[src/rtl/keypad_entry_buffer.sv]
// Keypad entry buffer: synchronises and debounces scanner key presses, then
// edits a 4-digit BCD entry buffer (shift-in, backspace, clear) for display.
module keypad_entry_buffer #(
    parameter int DEBOUNCE_CYCLES = 1000000,
    parameter int CNT_W           = 20,
    parameter int WRAP_MODE       = 1
) (
    input  logic        clk,
    input  logic        rst,
    input  logic [3:0]  key_code,
    input  logic        key_valid,
    output logic [15:0] digits,
    output logic [3:0]  digit_en,
    output logic [2:0]  digit_count,
    output logic        key_event,
    output logic [3:0]  event_code,
    output logic        overflow
);

    localparam logic [CNT_W-1:0] CNT_LAST = CNT_W'(DEBOUNCE_CYCLES - 1);

    typedef enum logic [1:0] {IDLE, PRESS_WAIT, HELD, RELEASE_WAIT} state_t;

    logic             valid_p0, valid_p1;
    logic [3:0]       code_p0, code_p1;
    state_t           state, state_next;
    logic [CNT_W-1:0] cnt, cnt_next;
    logic [3:0]       pc, pc_next;
    logic             fire;
    logic [15:0]      digits_next;
    logic [2:0]       count_next;
    logic             ovf_next;

    function automatic logic [3:0] en_mask(input logic [2:0] n);
        case (n)
            3'd0:    en_mask = 4'b0000;
            3'd1:    en_mask = 4'b0001;
            3'd2:    en_mask = 4'b0011;
            3'd3:    en_mask = 4'b0111;
            default: en_mask = 4'b1111;
        endcase
    endfunction

    // Stage p0/p1: two-flop synchronisers for the asynchronous scanner inputs
    always_ff @(posedge clk or posedge rst) begin
        if (rst) begin
            valid_p0 <= 1'b0;
            valid_p1 <= 1'b0;
            code_p0  <= 4'h0;
            code_p1  <= 4'h0;
        end else begin
            valid_p0 <= key_valid;
            valid_p1 <= valid_p0;
            code_p0  <= key_code;
            code_p1  <= code_p0;
        end
    end

    always_comb begin
        state_next = state;
        cnt_next   = cnt;
        pc_next    = pc;
        fire       = 1'b0;
        case (state)
            IDLE: begin
                if (valid_p1) begin
                    pc_next    = code_p1;
                    cnt_next   = '0;
                    state_next = PRESS_WAIT;
                end
            end
            PRESS_WAIT: begin
                if (!valid_p1 || code_p1 != pc) begin
                    cnt_next   = '0;
                    state_next = IDLE;
                end else if (cnt == CNT_LAST) begin
                    cnt_next   = '0;
                    fire       = 1'b1;
                    state_next = HELD;
                end else begin
                    cnt_next = cnt + 1'b1;
                end
            end
            HELD: begin
                // Code changes while held are ignored: one event per press.
                if (!valid_p1) begin
                    cnt_next   = '0;
                    state_next = RELEASE_WAIT;
                end
            end
            default: begin
                if (valid_p1) begin
                    cnt_next   = '0;
                    state_next = HELD;
                end else if (cnt == CNT_LAST) begin
                    cnt_next   = '0;
                    state_next = IDLE;
                end else begin
                    cnt_next = cnt + 1'b1;
                end
            end
        endcase
    end

    always_comb begin
        digits_next = digits;
        count_next  = digit_count;
        ovf_next    = 1'b0;
        if (fire) begin
            if (pc <= 4'd9) begin
                if (digit_count == 3'd4) begin
                    ovf_next = 1'b1;
                    if (WRAP_MODE != 0)
                        digits_next = {digits[11:0], pc};
                end else begin
                    digits_next = {digits[11:0], pc};
                    count_next  = digit_count + 3'd1;
                end
            end else if (pc == 4'hB) begin
                if (digit_count != 3'd0) begin
                    digits_next = {4'h0, digits[15:4]};
                    count_next  = digit_count - 3'd1;
                end
            end else if (pc == 4'hC) begin
                digits_next = 16'h0000;
                count_next  = 3'd0;
            end
        end
    end

    // Stage p2: debounce state and registered buffer outputs
    always_ff @(posedge clk or posedge rst) begin
        if (rst) begin
            state       <= IDLE;
            cnt         <= '0;
            pc          <= 4'h0;
            digits      <= 16'h0000;
            digit_count <= 3'd0;
            digit_en    <= 4'b0000;
            key_event   <= 1'b0;
            event_code  <= 4'h0;
            overflow    <= 1'b0;
        end else begin
            state       <= state_next;
            cnt         <= cnt_next;
            pc          <= pc_next;
            digits      <= digits_next;
            digit_count <= count_next;
            digit_en    <= en_mask(count_next);
            key_event   <= fire;
            overflow    <= ovf_next;
            if (fire)
                event_code <= pc;
        end
    end

endmodule

[config.mk]
export PLATFORM = ihp-sg13g2
export DESIGN_NAME = keypad_entry_buffer
export DESIGN_NICKNAME = d
export VERILOG_FILES = /design/src/rtl/keypad_entry_buffer.sv
export SDC_FILE = /design/constraint.sdc
export NUM_CORES = 1
export LEC_CHECK = 0
export ABC_AREA = 1
export ABC_CLOCK_PERIOD_IN_PS = 2300
export BUFFER_PORTS_ARGS = -buffer_cell sg13g2_buf_1
export CORE_ASPECT_RATIO = 0.6
export CORE_MARGIN = 24
export CORE_UTILIZATION = 35
export CTS_BUF_LIST = sg13g2_buf_8
export CTS_CLUSTER_SIZE = 7
export DETAILED_ROUTE_END_ITERATION = 7
export GPL_TIMING_DRIVEN = 0
export SLEW_MARGIN = 10
export SYNTH_ARGS = -nofsm -noshare
export SYNTH_HDL_FRONTEND = slang
export SYNTH_SLANG_ARGS = --single-unit
[constraint.sdc]
create_clock -name clk -period 2.3 [get_ports clk]
set_input_delay 0.46 -clock clk [delete_from_list [all_inputs] [get_ports clk]]
set_output_delay 0.46 -clock clk [all_outputs]
set_load 0.005 [all_outputs]
==> results of run 1 <==
registers in the layout, summed over array words and instances (netlist names):
signal / count
code_p1: 4
pc: 4
valid_p1: 1
overflow: 1
digit_en: 3
state: 2
code_p0: 4
key_event: 1
digit_count: 3
digits: 16
valid_p0: 1
cnt: 20
event_code: 4
where the power goes:
part,total (mW),switching [mW],internal (mW)
Clock,0.828,0.292,0.535
Combinational,0.306,0.213,0.0934
Sequential,1.62,0.0412,1.58
Yosys cell counts, types with 4 or more instances:
| cell | n |
|---|---|
| o21ai_1 | 30 |
| inv_2 | 4 |
| nand2_2 | 5 |
| nor2_1 | 33 |
| inv_1 | 32 |
| a22oi_1 | 12 |
| dfrbpq_1 | 64 |
| nor3_1 | 17 |
| nand3_1 | 10 |
| nand2_1 | 54 |
| a21oi_1 | 19 |
| and2_1 | 4 |
through the flow:
stage          utilization (%)  hold WS, ns  total power [mW]
5_1_grt                  42.35       0.1937             2.859
2_1_floorplan                -       0.1836             1.833
6_report                 42.35       0.1901             2.752
3_5_place_dp             39.56       0.1842             1.936
4_1_cts                  42.35       0.1916             2.768
3_3_place_gp             38.61       0.1847             1.915
per-layer routing:
layer	track usage (%)	part of all wire (%)	up-vias	wire length (microns)
Metal5	0	0	-	0
Metal4	0	1.3	0	129
Metal2	9.976	47	1051	4485
Metal3	8.672	52	33	4973
Metal1	-	-	1254	-
cell type report:
type                            instances  share of cell area (%)
Timing Repair Buffer                   54                   6.421
Inverter                               37                   3.508
Buffer                                  7                   1.130
Clock buffer                           17                   6.570
Multi-Input combinational cell        213                   31.00
Sequential cell                        64                   51.37
cells by family (layout without fill, tap and decap cells):
| kind of cell | after synthesis | count (layout) |
|---|---|---|
| DFF | 64 | 64 |
| buffers and inverters | 44 | 115 |
| AOI/OAI and AO/OA | 63 | 63 |
| xor gates and xnor gates | 4 | 4 |
| and+or+nand+nor | 146 | 146 |
worst max-delay path by stage:
stage,start,endpoint,slack (ns),cells past startpoint
after floorplan,rst,cnt[0]$_DFFE_PP0P_,0.51,1
after global placement,rst,digits[15]$_DFFE_PP0P_,0.02,2
after detailed placement,cnt[0]$_DFFE_PP0P_,digits[1]$_DFFE_PP0P_,0.75,10
after CTS,cnt[0]$_DFFE_PP0P_,digits[1]$_DFFE_PP0P_,0.73,10
after global routing,cnt[0]$_DFFE_PP0P_,digits[1]$_DFFE_PP0P_,0.59,10
final,cnt[0]$_DFFE_PP0P_,digits[1]$_DFFE_PP0P_,0.73,10
==> results.py, run 1 <==
metrics = {
    "synth": {
        "yosys.area_share.simple_pct": 23.23,
        "ys_seq_area_share_pct": 59.04,
        "synth_comb_area_leader": "simple AND/OR/NAND/NOR gates",
        "yosys_register_bits": 64,
        "synth.distinct_cells": 28,
        "ys_top_cells_by_area": "dfrbpq_1 59%, nand2_1 7.4%, o21ai_1 5.1%, nor2_1 4.5%, inv_1 3.3%",
        "synth_xor_area_share_pct": 1.093,
        "synth_top_area_share_pct": 59.04,
        "synthFlopType": "dfrbpq_1",
        "synth_compound_area_share_pct": 11.30,
        "synth.net_count": 328,
        "ys.warnings.count": 1,
        "muxShareOfSynthArea_pct": 0,
        "synth_area_sq_um": 5311,
        "synth_cells": 321,
        "synth_top_area_cell": "dfrbpq_1",
        "syn_avg_cell_area_sq_um": 16.54,
    },
    "worst_setup_path": {
        "crit_type": "register to register",
        "cp-end-kind": "register",
        "crit_family": "simple AND/OR/NAND/NOR gates",
        "crit_chain": "nand2_2, nor2_2, nand2_1, nor3_2, nand3_1, inv_2, nand2_2, buf_4, buf_1, o21ai_1",
        "r2r_slack_ns": 0.73,
        "cp.buffers_inverters": 3,
        "cp.required_ns": 2.39,
        "cpPeakStageDelay_ns": 0.24,
        "critical_path.most_common_cell": "nand2_2",
        "cp_data_arrival_time_ns": 1.66,
        "worstRegToRegCells": 10,
        "critPathSlowestCell": "dfrbpq_1",
        "r2r_start": "cnt[0]$_DFFE_PP0P_",
        "cp_max_fo": 8,
        "rr_endpoint": "digits[1]$_DFFE_PP0P_",
        "cp-start-kind": "register",
    },
    "sta": {
        "setup_viol": 0,
        "report.final.hold_viol_count": 0,
        "fin_ws_ns": 0.7302,
        "finalCriticalPeriod_ns": 1.570,
        "tns_ns": 0,
        "fmax_mhz": 637.0,
        "slew_violations": 0,
        "clock_skew_ns": 0.002689,
        "finalCritPeriodShare_pct": 68.25,
        "drv_fanout": 1,
        "relSlewSlack_pct": 87.26,
        "tightest_slew_ns": 0.3193,
        "rsz0062_at_grt": "no",
    },
    "clocking": {
        "cts_tree": "done",
        "cts_buffers": 17,
        "clkSinkCount": 64,
        "cts_resized": 0,
        "insertion_delay_ns": 0.23,
        "clk_pin_slew_ns": 0.03,
        "ctsLongestPathBuffers": 2,
        "h-tree-depth": 4,
        "cts_setup_buffers": 0,
        "clk_root_buffer_cell": "buf_8",
        "postCtsHoldBufs": 0,
    },
    "hold_path": {
        "hold_class": "register to register",
        "holdPathEnd": "code_p1[3]$_DFF_PP0_",
        "hold_start": "code_p0[3]$_DFF_PP0_",
        "hold_path_depth": 0,
    },
    "power_and_ir_drop": {
        "cellPowerDensity_nw_per_um2": 450.9,
        "leakage_nw": 545.2,
        "vdd_drop_max_v": 0.005383,
    },
    "place": {
        "place_ws_ns": 0.7506,
        "dp_hpwl_microns": 7692,
        "routabilityCongestion": 0.4637,
        "dpl_cell_area_sq_um": 5703,
        "placed_cells": 375,
        "port_buffers": 35,
    },
    "floorplanning": {
        "fp.coreArea_sq_um": 14410,
        "io_pins": 36,
        "die_y_microns": 143.4,
        "num_rows": 24,
        "fp.dieW_microns": 207.0,
        "start_util_pct": 36.85,
        "die_area_sq_um": 29690,
        "tap_cells": 0,
    },
    "layout": {
        "area_growth_pct": 14.93,
        "layout_common_cells": "64 x dfrbpq_1, 57 x buf_1, 54 x nand2_1, 33 x nor2_1, 32 x inv_1",
        "final_common_cell": "dfrbpq_1",
        "nets": 401,
        "fill_cells": 885,
        "stdcell_area_sq_um": 6104,
        "drive_above_1_share_pct": 9.694,
        "multiInputGateArea_sq_um": 1892,
        "instances_no_fill": 392,
        "ff_latch_area_sq_um": 3135,
        "antenna_cells": 0,
    },
    "outcome": {
        "status": "finished with violations",
        "violations": "max-fanout violations",
    },
    "routing": {
        "first_pass_iters": 4,
        "via_per_inst": 5.964,
        "drc": 0,
        "wl_microns": 9588,
        "drtAntennaViolNets": 0,
        "first_iter_violations": 99,
        "via_count": 2338,
        "post_drt_wl_per_cell_microns": 24.46,
    },
    "grt": {
        "grt_util_all_layers_pct": 4.632,
        "grt_pass1_wl_microns": 15170,
        "grt_max_degree": 17,
        "gr-total-overflow": 0,
        "grt_pass1_vias": 2456,
        "antenna_found_initial": 0,
    },
    "job": {
        "cap_violations": 0,
    },
}
No activity file was read; power rests on OpenSTA's default activity.
==> inputs of run 2 (changes only) <==
--- a/config.mk
+++ b/config.mk
@@ -5,8 +5,8 @@
 export SDC_FILE = /design/constraint.sdc
 export NUM_CORES = 1
 export LEC_CHECK = 0
-export ABC_AREA = 1
-export ABC_CLOCK_PERIOD_IN_PS = 2300
+export ABC_AREA = 0
+export ABC_CLOCK_PERIOD_IN_PS = 1600
 export BUFFER_PORTS_ARGS = -buffer_cell sg13g2_buf_1
 export CORE_ASPECT_RATIO = 0.6
 export CORE_MARGIN = 24
==> constraint.sdc (replaced) <==
create_clock -name clk -period 1.6 [get_ports clk]
set_input_delay 0.32 -clock clk [delete_from_list [all_inputs] [get_ports clk]]
set_output_delay 0.32 -clock clk [all_outputs]
set_load 0.005 [all_outputs]
==> run 2 against run 1 <==
  * The run still ends with max-fanout violations unresolved
  * Wire length up 15%
  * Largest power group unchanged
  * Synthesized cell count down 1.6%
  * Global-route usage up 0.30 points
  * Critical endpoint is now digits[5]$_DFFE_PP0P_
  * Flip-flop and latch count unchanged
  * Maximum frequency up 2.4%
  * First-iteration DRC count up 49%
  * Critical path type unchanged
  * Register-to-register slack worse by 0.66 ns
  * Via count up 14%
  * Highest routed layer unchanged
==> results.py, run 2 <==
metrics = {
    "synth": {
        "synth_area_sq_um": 5532,
        "yosysMostFrequentCell": "dfrbpq_1",
        "syn_avg_cell_area_sq_um": 17.51,
        "synth_top_area_cell": "dfrbpq_1",
        "synth.distinct_cells": 34,
        "synth_cells": 316,
        "synth_top_area_share_pct": 56.68,
        "ys_top_cells_by_area": "dfrbpq_1 57%, o21ai_1 7.2%, nand2_1 6.2%, a21o_1 3.0%, nor2b_1 2.5%",
        "synth_common_cells": "64 x dfrbpq_1, 47 x nand2_1, 44 x o21ai_1",
        "synth.net_count": 323,
        "yosys_register_bits": 64,
        "synthFlopType": "dfrbpq_1",
        "ys.warnings.count": 1,
        "ys_seq_area_share_pct": 56.68,
    },
    "routing": {
        "via_count": 2658,
        "drc": 0,
        "top_layer_used": "Metal4",
        "post_drt_wl_per_cell_microns": 26.51,
        "wl_metal2_microns": 4940,
        "wl_microns": 11030,
        "via_per_inst": 6.389,
        "wl_metal4_microns": 290,
        "first_pass_iters": 4,
        "first_iter_violations": 148,
        "routed-wl-metal3_microns": 5796,
        "drtAntennaViolNets": 0,
    },
    "grt": {
        "grt_pass1_vias": 2778,
        "grt_max_degree": 17,
        "antenna_found_initial": 0,
        "grt_pass1_wl_microns": 17470,
        "gr-total-overflow": 0,
        "grt_util_all_layers_pct": 4.935,
    },
    "place": {
        "placed_cells": 377,
        "place_ws_ns": -0.2663,
        "port_buffers": 35,
        "dp_hpwl_microns": 8273,
        "routabilityCongestion": 0.4860,
    },
    "clocking": {
        "postCtsHoldBufs": 0,
        "clk_pin_slew_ns": 0.03,
        "cts_buffers": 17,
        "insertion_delay_ns": 0.22,
        "clk_root_buffer_cell": "buf_8",
        "ctsLongestPathBuffers": 2,
        "clkSinkCount": 64,
        "cts_tree": "done",
        "h-tree-depth": 4,
    },
    "floorplanning": {
        "start_util_pct": 36.08,
        "die_y_microns": 145.4,
        "num_rows": 25,
        "tap_cells": 0,
        "die_area_sq_um": 30580,
        "fp.dieW_microns": 210.3,
        "fp.coreArea_sq_um": 15330,
        "io_pins": 36,
    },
    "power_and_ir_drop": {
        "leakage_nw": 578.6,
        "cellPowerDensity_nw_per_um2": 618.0,
        "vdd_drop_max_v": 0.007191,
    },
    "worst_setup_path": {
        "r2r_start": "cnt[11]$_DFFE_PP0P_",
        "cp.required_ns": 1.68,
        "cp_data_arrival_time_ns": 1.61,
        "setup.worst_path.start": "cnt[11]$_DFFE_PP0P_",
        "cp-end-kind": "register",
        "crit_type": "register to register",
        "cp_max_fo": 8,
        "cp-start-kind": "register",
    },
    "layout": {
        "fill_cells": 931,
        "layout_common_cells": "78 x buf_1, 57 x dfrbpq_1, 47 x nand2_1, 44 x o21ai_1",
        "reg_top3": "cnt (20), digits (16)",
        "largest_register_ffs": 20,
        "drive_above_1_share_pct": 14.42,
        "nets": 425,
        "final_common_cell": "buf_1",
        "area_growth_pct": 19.51,
        "top_register": "cnt",
        "instances_no_fill": 416,
        "ff_latch_area_sq_um": 3148,
        "antenna_cells": 0,
        "multiInputGateArea_sq_um": 2261,
        "post-route-util_pct": 43.12,
    },
    "hold_path": {
        "hold_start": "key_valid",
        "hold_class": "input pin to register",
    },
    "sta": {
        "slew_violations": 0,
        "finalCriticalPeriod_ns": 1.533,
        "fin_ws_ns": 0.06735,
        "clock_skew_ns": 0.003023,
        "relSlewSlack_pct": 89.88,
        "finalCritPeriodShare_pct": 95.79,
        "report.final.hold_viol_count": 0,
        "fmax_mhz": 652.5,
        "tightest_slew_ns": 0.2537,
        "setup_viol": 0,
        "drv_fanout": 1,
    },
    "outcome": {
        "violations": "max-fanout violations",
        "status": "finished with violations",
    },
    "job": {
        "cap_violations": 0,
    },
}
## run 2: kinds of logic (layout without fill, tap and decap cells)
| group | Yosys count | after routing | synth area share (%) |
|---|---|---|---|
| and+or+nand+nor | 134 | 134 | 21.88 |
| AOI/OAI and AO/OA | 81 | 81 | 14.69 |
| xor gates and xnor gates | 5 | 5 | 1.312 |
| DFF | 64 | 64 | 56.68 |
| muxes | 7 | 7 | 2.362 |
| buffers and inverters | 25 | 125 | 3.083 |
## run 2: per-layer routing
| layer | vias up | GRT usage [%] |
|---|---|---|
| Metal1 | 1370 | - |
| Metal2 | 1230 | 10.24 |
| Metal3 | 58 | 9.515 |
| Metal4 | 0 | 0.01432 |
| Metal5 | - | 0 |
## run 2: final timing paths
check / endpoint / slack, ns / depth (start not counted)
setup / recovery: digits[5]$_DFFE_PP0P_ / 0.07 / 8
hold / removal: valid_p0$_DFF_PP0_ / 0.18 / 1
setup reg to reg: digits[5]$_DFFE_PP0P_ / 0.07 / 8
hold reg to reg: code_p1[3]$_DFF_PP0_ / 0.19 / 0
max in group asynchronous: cnt[11]$_DFFE_PP0P_ / 0.59 / 5
min in group asynchronous: event_code[0]$_DFFE_PP0P_ / 0.62 / 4
## run 2: what timing repair did
item	CTS	global route
setup buffers	7	16
cloned	0	0
setup endpoints to repair	28	38
gates resized for setup	7	19
pin swaps	4	14
## run 2: area by class of cell
class / count / share of cell area, %
plain buffers: 13 / 1.592
clock buffers: 17 / 6.065
inverters: 12 / 1.015
multi-input cells: 227 / 34.19
flip-flops and latches: 64 / 47.61
repair buffers: 83 / 9.523
## run 2: report_power, final
part	internal, mW	switching, mW
Clock	0.770	0.423
Combinational	0.226	0.350
Sequential	2.26	0.0573
Total	3.26	0.830
## run 2: critical path, cell delays in order (launching register included)
cell	delay (ns)
dfrbpq_2	0.20
nor4_2	0.17
nand4_1	0.19
nor4_2	0.20
nand4_1	0.13
buf_1	0.13
buf_2	0.10
buf_2	0.13
o21ai_1	0.13
## run 2: per-stage QoR
| stage | instance area [sq um] | TNS (ns) | total power [mW] | hold slack (ns) |
|---|---|---|---|---|
| 3_3_place_gp | 5788 | -0.006469 | 2.798 | 0.1856 |
| 4_1_cts | 6452 | 0 | 4.059 | 0.1655 |
| 3_5_place_dp | 5977 | -3.498 | 2.854 | 0.1842 |
| 5_1_grt | 6612 | -0.01531 | 4.238 | 0.1599 |
| 2_1_floorplan | 5534 | 0 | 2.680 | 0.1836 |
| 6_report | 6612 | 0 | 4.086 | 0.1772 |
==> inputs of run 3 (changes only) <==
--- a/config.mk
+++ b/config.mk
@@ -7,7 +7,7 @@
 export LEC_CHECK = 0
 export ABC_AREA = 0
 export ABC_CLOCK_PERIOD_IN_PS = 1600
-export BUFFER_PORTS_ARGS = -buffer_cell sg13g2_buf_1
+export BUFFER_PORTS_ARGS = -buffer_cell sg13g2_buf_2
 export CORE_ASPECT_RATIO = 0.6
 export CORE_MARGIN = 24
 export CORE_UTILIZATION = 35
==> run 3 against run 2 <==
  * The flow still finishes with violations (max-fanout violations)
  * Flip-flop and latch count unchanged
  * Total power decreased by 0.16%
  * Worst hold slack improved by 0.0040 ns
  * Via count decreased by 0.75%
  * Clock power about the same
  * Largest power group unchanged
==> results.py, run 3 (synthesis gave the netlist of run 2 again) <==
metrics = {
    "power_and_ir_drop": {
        "vdd_drop_max_v": 0.007133,
        "leakage_nw": 576.1,
        "power.total_mw": 4.080,
        "cellPowerDensity_nw_per_um2": 611.8,
    },
    "place": {
        "routabilityCongestion": 0.4859,
        "dp_hpwl_microns": 8407,
        "port_buffers": 35,
        "placed_cells": 377,
    },
    "sta": {
        "report.final.hold_viol_count": 0,
        "setup_viol": 0,
        "fmax_mhz": 654.2,
        "finalCriticalPeriod_ns": 1.528,
        "clock_skew_ns": 0.001984,
        "relSlewSlack_pct": 89.20,
        "tightest_slew_ns": 0.2708,
        "slew_violations": 0,
        "finalCritPeriodShare_pct": 95.53,
        "drv_fanout": 1,
        "tns_ns": 0,
    },
    "floorplanning": {
        "die_y_microns": 145.4,
        "fp.coreArea_sq_um": 15330,
        "fp.dieW_microns": 210.3,
        "num_rows": 25,
        "io_pins": 36,
        "die_area_sq_um": 30580,
        "tap_cells": 0,
        "start_util_pct": 36.08,
    },
    "clocking": {
        "insertion_delay_ns": 0.23,
        "clk_pin_slew_ns": 0.03,
        "cts_buffers": 17,
        "clk_root_buffer_cell": "buf_8",
        "cts_tree": "done",
        "h-tree-depth": 4,
        "ctsLongestPathBuffers": 2,
        "clkSinkCount": 64,
    },
    "layout": {
        "nets": 422,
        "largest_register_ffs": 20,
        "final_common_cell": "dfrbpq_1",
        "area_growth_pct": 20.53,
        "antenna_cells": 0,
        "fill_cells": 924,
        "layout_common_cells": "61 x dfrbpq_1, 49 x buf_2, 47 x nand2_1, 44 x o21ai_1, 38 x buf_1",
        "top_register": "cnt",
        "drive_above_1_share_pct": 22.03,
        "reg_top3": "cnt (20), digits (16)",
        "instances_no_fill": 413,
    },
    "routing": {
        "drc": 0,
        "top_layer_used": "Metal4",
        "wl_microns": 11180,
        "wl_metal2_microns": 5048,
        "wl_metal4_microns": 261,
        "via_per_inst": 6.387,
        "via_count": 2638,
        "routed-wl-metal3_microns": 5869,
        "drtAntennaViolNets": 0,
        "post_drt_wl_per_cell_microns": 27.07,
        "first_iter_violations": 107,
        "first_pass_iters": 4,
    },
    "hold_path": {
        "hold_class": "input pin to register",
        "hold_path_depth": 1,
        "hold_start": "key_code[1]",
        "holdPathEnd": "code_p0[1]$_DFF_PP0_",
    },
    "grt": {
        "grt_max_degree": 17,
        "gr-total-overflow": 0,
        "grt_util_all_layers_pct": 5.004,
        "grt_pass1_vias": 2822,
        "antenna_found_initial": 0,
        "grt_pass1_wl_microns": 17630,
    },
    "worst_setup_path": {
        "cp-start-kind": "register",
        "crit_type": "register to register",
        "worstRegToRegCells": 8,
        "rr_endpoint": "overflow$_DFF_PP0_",
        "cp.required_ns": 1.71,
        "cp_max_fo": 4,
        "cp_data_arrival_time_ns": 1.63,
        "r2r_slack_ns": 0.07,
        "r2r_start": "cnt[2]$_DFFE_PP0P_",
        "cp-end-kind": "register",
    },
    "outcome": {
        "status": "finished with violations",
        "violations": "max-fanout violations",
    },
    "job": {
        "cap_violations": 0,
    },
}
[run 3: cell count changes in the layout (fill, tap and decap cells not counted)]
cell / before / now
buf_1: 78 / 38
buf_2: 17 / 49
buf_4: 1 / 6
dfrbpq_1: 57 / 61
dfrbpq_2: 7 / 3
nand2b_1: 2 / 3
nand2b_2: 1 / 0
nor2b_1: 12 / 13
nor2b_2: 3 / 2
[run 3: power by group]
group,switching [mW],internal (mW),total (mW)
combinational,0.337,0.225,0.562
sequential,0.0571,2.26,2.32
clock,0.431,0.770,1.20
[run 3: worst max-delay path by stage]
stage                        from                    end  slack [ns]  depth (start not counted)
2_1_floorplan  cnt[0]$_DFFE_PP0P_  digits[3]$_DFFE_PP0P_        0.22                          7
3_3_place_gp   cnt[0]$_DFFE_PP0P_  digit_en[2]$_DFF_PP0_     -0.0001                          6
3_5_place_dp    pc[2]$_DFFE_PP0P_     cnt[5]$_DFFE_PP0P_       -0.29                         10
4_1_cts        cnt[0]$_DFFE_PP0P_  digit_en[1]$_DFF_PP0_       0.006                          8
5_1_grt        cnt[2]$_DFFE_PP0P_     overflow$_DFF_PP0_      -0.002                          8
6_report       cnt[2]$_DFFE_PP0P_     overflow$_DFF_PP0_        0.07                          8
[run 3: worst max-delay path: stages, from the launching register on]
cell	delay, ns
dfrbpq_1	0.21
and3_2	0.18
nand4_1	0.09
buf_2	0.11
buf_1	0.09
or4_2	0.24
buf_1	0.10
nor3_1	0.19
and4_1	0.20
[run 3: cell type report]
class                      count  area [sq um]  share of cell area, %
buffer                        13         107.1                  1.605
clock buffer                  17         401.0                  6.014
inverter                      12         67.13                  1.007
multi-input combinational    227          2252                  33.77
sequential                    64          3141                  47.10
timing repair buffer          80         700.4                  10.50
[run 3: metal layers]
layer   GRT usage [%]  vias to the layer above
Metal1              -                     1360
Metal2          10.65                     1220
Metal3          9.449                       58
Metal4              0                        0
Metal5              0                        -
[run 3: what timing repair did]
action / 4_1_cts / 5_1_grt
hold buffers: 0 / 0
pin swaps: 5 / 13
setup endpoints to repair: 28 / 35
setup buffers: 6 / 13
cloned: 0 / 0
resized for setup: 8 / 17
[run 3: metrics by stage]
stage | area, sq um | util [%] | setup WS (ns) | hold slack (ns)
6_report | 6668 | 43.49 | 0.07152 | 0.1813
5_1_grt | 6668 | 43.49 | -0.001598 | 0.1564
4_1_cts | 6512 | 42.47 | 0.005844 | 0.1717
3_5_place_dp | 6040 | 39.40 | -0.2905 | 0.1853
3_3_place_gp | 5851 | 38.17 | -0.0001182 | 0.1854
2_1_floorplan | 5534 | - | 0.2218 | 0.1836
